### config.mk
export PLATFORM = ihp-sg13g2
export DESIGN_NAME = uart_tx_sched
export DESIGN_NICKNAME = d
export VERILOG_FILES = /design/src/rtl/uart_pkg.sv /design/src/rtl/uart_tx_sched_baud_gen.sv /design/src/rtl/uart_tx_sched.sv
export SDC_FILE = /design/constraint.sdc
export NUM_CORES = 1
export LEC_CHECK = 0
export BUFFER_PORTS_ARGS = -buffer_cell sg13g2_buf_4
export CAP_MARGIN = 20
export CORE_UTILIZATION = 42
export CTS_CLUSTER_SIZE = 7
export DETAILED_ROUTE_END_ITERATION = 8
export GPL_TIMING_DRIVEN = 0
export PLACE_DENSITY_LB_ADDON = 0.3
export RECOVER_POWER = 100
export SLEW_MARGIN = 20
export SYNTH_ARGS = -nofsm -noshare
export SYNTH_HDL_FRONTEND = slang
export SYNTH_SLANG_ARGS = --single-unit
### constraint.sdc
create_clock -name clk -period 1.5 [get_ports clk]
set_input_delay 0.225 -clock clk [delete_from_list [all_inputs] [get_ports clk]]
set_output_delay 0.225 -clock clk [all_outputs]
set_load 0.05 [all_outputs]
### src/rtl/uart_pkg.sv
// Shared UART definitions: TX scheduler state encoding, width defaults,
// control-register address map and the parity helper.
package uart_pkg;

  localparam int UART_DATA_W = 16;
  localparam int UART_DIV_W  = 16;

  // TX scheduler state; encodings 7..15 are illegal and recover to idle.
  typedef enum logic [3:0] {
    TX_IDLE   = 4'd0,
    TX_FETCH  = 4'd1,
    TX_LOAD   = 4'd2,
    TX_START  = 4'd3,
    TX_DATA   = 4'd4,
    TX_PARITY = 4'd5,
    TX_STOP   = 4'd6
  } uart_tx_state_t;

  // Control-register map shared with the SPI control-register block.
  typedef enum logic [1:0] {
    UART_REG_CTRL   = 2'd0,
    UART_REG_BAUD   = 2'd1,
    UART_REG_TXDATA = 2'd2,
    UART_REG_STATE  = 2'd3
  } uart_reg_addr_t;

  // Even parity: the bit that makes the total count of ones even.
  function automatic logic even_parity(input logic [7:0] b);
    return ^b;
  endfunction

endpackage

### src/rtl/uart_tx_sched_baud_gen.sv
// Bit-period generator: counts 0..div while run is high and pulses tick on
// the last clock of each bit period. clr restarts the period.
module uart_baud_gen
  import uart_pkg::*;
#(
  parameter int DIV_W = UART_DIV_W
) (
  input  logic             clk,
  input  logic             rst_n,
  input  logic             clr,
  input  logic             run,
  input  logic [DIV_W-1:0] div,
  output logic             tick
);

  localparam logic [DIV_W-1:0] CNT_ONE = DIV_W'(1);

  logic [DIV_W-1:0] cnt_q;

  // Period counter: wraps to zero on the tick so periods run back to back.
  // NOTE: sequential state uses <= so every flop samples pre-edge values.
  always_ff @(posedge clk or negedge rst_n) begin
    if (!rst_n) begin
      cnt_q <= '0;
    end else if (clr) begin
      cnt_q <= '0;
    end else if (run) begin
      cnt_q <= (cnt_q == div) ? '0 : cnt_q + CNT_ONE;
    end
  end

  assign tick = run && (cnt_q == div);

endmodule

### src/rtl/uart_tx_sched.sv
// UART transmit scheduler: pops 16-bit words from the TX FIFO and sends each
// as two 8N1 frames, low byte first, with no gap between the two frames.
// Optional build macro UART_TX_PARITY_EN inserts an even-parity bit.
module uart_tx_sched
  import uart_pkg::*;
#(
  parameter int DATA_W = UART_DATA_W,
  parameter int DIV_W  = UART_DIV_W
) (
  input  logic              clk,
  input  logic              rst_n,
  input  logic              ctrl_en,
  input  logic [DIV_W-1:0]  baud_div,
  input  logic              fifo_empty,
  input  logic [DATA_W-1:0] fifo_rd_data,
  output logic              fifo_rd_en,
  output logic              txd,
  output logic              baud_tick,
  output logic              busy,
  output logic              frame_done,
  output logic [3:0]        state
);

  localparam int BYTE_W = 8;

  uart_tx_state_t    state_q, state_d;
  logic [DATA_W-1:0] word_q, word_d;
  logic [DIV_W-1:0]  div_q, div_d;
  logic              byte_sel_q, byte_sel_d;
  logic [2:0]        bit_cnt_q, bit_cnt_d;
  logic              txd_d;
  logic              baud_run, baud_clr;
  logic [BYTE_W-1:0] cur_byte;

  uart_baud_gen #(.DIV_W(DIV_W)) u_baud_gen (
    .clk   (clk),
    .rst_n (rst_n),
    .clr   (baud_clr),
    .run   (baud_run),
    .div   (div_q),
    .tick  (baud_tick)
  );

  // State register.
  always_ff @(posedge clk or negedge rst_n) begin
    if (!rst_n) state_q <= TX_IDLE;
    else        state_q <= state_d;
  end

  // Next-state logic; unknown or disabled encodings fall back to idle.
  // NOTE: state_d gets a default before the case so no latch is inferred.
  always_comb begin
    state_d = TX_IDLE;
    case (state_q)
      TX_IDLE:  state_d = (ctrl_en && !fifo_empty) ? TX_FETCH : TX_IDLE;
      TX_FETCH: state_d = TX_LOAD;
      TX_LOAD:  state_d = TX_START;
      TX_START: state_d = baud_tick ? TX_DATA : TX_START;
      TX_DATA: begin
        if (baud_tick && bit_cnt_q == 3'd7) begin
`ifdef UART_TX_PARITY_EN
          state_d = TX_PARITY;
`else
          state_d = TX_STOP;
`endif
        end else begin
          state_d = TX_DATA;
        end
      end
`ifdef UART_TX_PARITY_EN
      TX_PARITY: state_d = baud_tick ? TX_STOP : TX_PARITY;
`endif
      TX_STOP: begin
        if (baud_tick) state_d = byte_sel_q ? TX_IDLE : TX_START;
        else           state_d = TX_STOP;
      end
      default: state_d = TX_IDLE;
    endcase
  end

  // Datapath next values: word/divisor capture, bit counter, byte select.
  always_comb begin
    word_d     = word_q;
    div_d      = div_q;
    byte_sel_d = byte_sel_q;
    bit_cnt_d  = bit_cnt_q;
    case (state_q)
      TX_LOAD: begin
        word_d     = fifo_rd_data;
        div_d      = baud_div;
        byte_sel_d = 1'b0;
        bit_cnt_d  = 3'd0;
      end
      TX_DATA: if (baud_tick) bit_cnt_d = bit_cnt_q + 3'd1;
      TX_STOP: if (baud_tick && !byte_sel_q) byte_sel_d = 1'b1;
      default: ;
    endcase
  end

  // Datapath registers.
  always_ff @(posedge clk or negedge rst_n) begin
    if (!rst_n) begin
      word_q     <= '0;
      div_q      <= '0;
      byte_sel_q <= 1'b0;
      bit_cnt_q  <= 3'd0;
    end else begin
      word_q     <= word_d;
      div_q      <= div_d;
      byte_sel_q <= byte_sel_d;
      bit_cnt_q  <= bit_cnt_d;
    end
  end

  // Outputs: the serial level is computed for the state being entered so
  // txd can be a flop with no path from inputs; strobes decode current state.
  always_comb begin
    cur_byte = byte_sel_d ? word_d[2*BYTE_W-1:BYTE_W] : word_d[BYTE_W-1:0];
    txd_d    = 1'b1;
    case (state_d)
      TX_START:  txd_d = 1'b0;
      TX_DATA:   txd_d = cur_byte[bit_cnt_d];
`ifdef UART_TX_PARITY_EN
      TX_PARITY: txd_d = even_parity(cur_byte);
`endif
      default:   txd_d = 1'b1;
    endcase

    baud_run = 1'b0;
    case (state_q)
      TX_START, TX_DATA, TX_STOP: baud_run = 1'b1;
`ifdef UART_TX_PARITY_EN
      TX_PARITY: baud_run = 1'b1;
`endif
      default: baud_run = 1'b0;
    endcase

    // Only the start bit after a fresh load needs an explicit restart; the
    // STOP->START hand-off already wraps the counter on the stop tick.
    baud_clr   = (state_q == TX_LOAD);
    fifo_rd_en = (state_q == TX_FETCH);
    frame_done = (state_q == TX_STOP) && baud_tick;
  end

  // Registered line and busy flag; reset forces the line idle at once.
  always_ff @(posedge clk or negedge rst_n) begin
    if (!rst_n) begin
      txd  <= 1'b1;
      busy <= 1'b0;
    end else begin
      txd  <= txd_d;
      busy <= (state_d != TX_IDLE);
    end
  end

  assign state = state_q;

endmodule
==> flow_summary.json <==
{
  "clk_pin_slew_ps": 30,
  "yosys.cell_types.count": 37,
  "num_io_pins": 45,
  "setup_viol": 22,
  "post-route-min-period_ps": 1737,
  "finalHoldViolCount": 0,
  "die_h_um": 149.5,
  "final_core_util_pct": 58.85,
  "cts_buffers": 17,
  "place_ws_ps": -505.3,
  "synth_seq_area_share_pct": 50.73,
  "clk_path_buf_depth": 2,
  "ctsHoldBuffers": 0,
  "clock.fmax_mhz": 575.8,
  "ff2ff_path_depth": 10,
  "setup_slack_ps": -236.7,
  "ys_warn_count": 1,
  "drc": 0,
  "dr_total_vias": 2464,
  "ir_worst_vdd_v": 0.01259,
  "hold_path_startpoint": "baud_div[8]",
  "drive_gt1_share_pct": 26.56,
  "wl_metal2_um": 5603,
  "area_growth_pct": 33.32,
  "cp-end-kind": "flop",
  "overflow": 0,
  "ff2ff_setup_slack_ps": -240,
  "start_util_pct": 44.14,
  "skew_ps": 3.952,
  "numPortBuffers": 43,
  "worstSetupPathType": "flop to flop",
  "grt_max_degree": 17,
  "antenna_found_initial": 0,
  "grt_first_pass_wirelength_um": 16700,
  "status": "finished, violations left",
  "whs_ps": 83.11,
  "diodes": 0,
  "whs_endpoint": "div_q[8]",
  "gp_congestion": 0.4716,
  "rsz0062_at_grt": "true",
  "fill_cells": 627,
  "min_period_over_period_pct": 115.8,
  "clk_latency_ps": 330,
  "pwr_density_cell_mw_per_mm2": 684.8,
  "power_w": 0.005026,
  "ant_nets": 0,
  "tightest_slew_ps": 258.3,
  "wl_metal3_um": 4732,
  "die-area_sq_mm": 0.02235,
  "yosys_register_bits": 57,
  "track_usage_pct": 6.836,
  "cts_htree_levels": 4,
  "synth_area_sq_mm": 0.005505,
  "wl_metal4_um": 233,
  "cp.required_ps": 1670,
  "crit_start": "u_baud_gen.cnt_q[11]",
  "maxSlewHeadroom_pct": 89.70,
  "syn_inst": 290,
  "crit_arrival_ps": 1900,
  "maxCapViolCount": 0,
  "num_rows": 29,
  "cts_sinks": 57,
  "nWellTaps": 0,
  "worstHoldPathType": "primary input to flop",
  "synth_area_per_cell_sq_um": 18.98,
  "vias_per_cell": 5.691,
  "slew_violations": 0,
  "crit_path_max_fanout": 6,
  "drtIter0Drc": 147,
  "root_buffer": "buf_4",
  "cts_tree": "built",
  "p_leak_nw": 381.5,
  "grt_pass1_vias": 2659,
  "r2r-start": "u_baud_gen.cnt_q[11]",
  "ys.flop_type": "dfrbpq_1",
  "crit_path_start_kind": "flop",
  "syn_nets": 326,
  "first_pass_iters": 4,
  "core_sq_mm": 0.01247,
  "drv_fanout": 1,
  "routed_wirelength_um": 10570,
  "hold_depth": 2,
  "die_width_um": 149.5,
  "wl_per_cell_um": 24.41,
  "violations": "fanout limit, setup timing",
  "place_hpwl_um": 7696,
  "nets": 456,
  "worstReg2RegEnd": "txd"
}
==> logic make-up (layout without fill, tap and decap cells) <==
family	after synthesis	after routing	share of synthesized area, %
AO/OA/AOI/OAI	28	28	5.239
buffers and inverters	25	168	3.560
XOR/XNOR	33	33	8.702
flip-flops	57	57	50.73
other	1	1	0.1318
multiplexers	40	40	13.65
AND/OR/NAND/NOR	106	106	18.00
==> how the worst max path moves through the flow <==
stage | endpoint | slack [ps] | cells after the start
floorplan | txd | -30 | 8
global placement | txd | -290 | 8
detailed placement | txd | -510 | 10
CTS | txd | -230 | 10
global route | txd | -340 | 10
finish | txd | -240 | 10
==> layout make-up <==
type,count,area [sq um],area share [%]
tie,1,7.258,0.09889
inverter,11,61.69,0.8405
buffer,13,145.2,1.978
timing repair buffer,112,1234,16.81
sequential,57,2829,38.54
multi-input combinational,207,2575,35.08
clock inverter,7,38.10,0.5192
clock buffer,25,450.0,6.131
==> critical path, cell delays in order (launching register included) <==
cell      delay (ps)
dfrbpq_2         210
xor2_1           120
nor4_2           180
and4_2           250
buf_8            100
buf_16            70
a21oi_1          120
nor3_1           120
or4_2            130
nand3_1           90
a221oi_1         190
==> per-stage QoR <==
stage	area [sq um]	instances	setup TNS (ps)
after floorplan	5530	290	-34.17
after global placement	6154	333	-4386
after detailed placement	6321	356	-10220
after CTS	7268	422	-351.6
after global routing	7339	433	-6409
final	7339	433	-2768
==> metal layers <==
layer | track usage (%) | share of wire [%] | vias up
Metal4 | 0 | 2.2 | 0
Metal1 | - | - | 1324
Metal3 | 11.03 | 45 | 55
Metal2 | 16.95 | 53 | 1085
Metal5 | 0 | 0 | -
==> cells in the final DEF (no fill, tap or decap), drive strengths merged <==
cell type    netlist  layout
tielo              1       1
nand3             10      10
o21ai              5       5
a21oi             14      14
nand2b             8       8
nand3b             1       1
or4                1       1
dfrbpq            57      57
xnor2              5       5
a22oi              2       2
mux4               1       1
nor3               5       5
dlygate4sd2        0       1
nand4              6       6
a221oi             3       3
or2                1       1
or3                2       2
and3               3       3
and2               5       5
a21o               4       4
nand2             21      21
inv               11      18
nor4               8       8
mux2              39      39
nor2              28      28
and4               4       4
xor2              28      28
buf               14     149
nor2b              3       3
==> registers in the layout, indices dropped and copies added, names as in the netlist <==
name              flops
word_q               16
state                 3
busy                  1
u_baud_gen.cnt_q     16
txd                   1
bit_cnt_q             3
byte_sel_q            1
div_q                16
==> cell usage after synthesis, types with 3 or more instances <==
cell type	number	area share (%)
a21oi_1	14	2.3
nand2b_1	7	1.2
and2_1	3	0.49
a21o_1	4	0.92
nor4_1	6	1.2
and3_1	3	0.69
mux2_2	3	1.1
dfrbpq_1	57	51
mux2_1	36	12
nand4_1	6	1.2
buf_1	9	1.2
a221oi_1	3	0.79
nor3_1	5	0.82
nor2_1	28	3.7
nand2_1	19	2.5
xnor2_1	5	1.3
xor2_1	28	7.4
inv_1	11	1.1
o21ai_1	5	0.82
nor2b_1	3	0.49
nand3_1	10	1.6
==> report_power, final <==
part	total, W	switching, W	internal, W
Combinational	0.000831	0.000333	0.000499
Sequential	0.00285	0.000183	0.00267
Clock	0.00135	0.000470	0.000876
==> repair_timing <==
item | in CTS | in global routing
pin swaps | 14 | 12
resized for setup | 47 | 11
setup buffers | 36 | 12
endpoints found under the hold margin | 0 | 0
setup endpoints to repair | 43 | 32
Power figures use the tool's default switching activity.
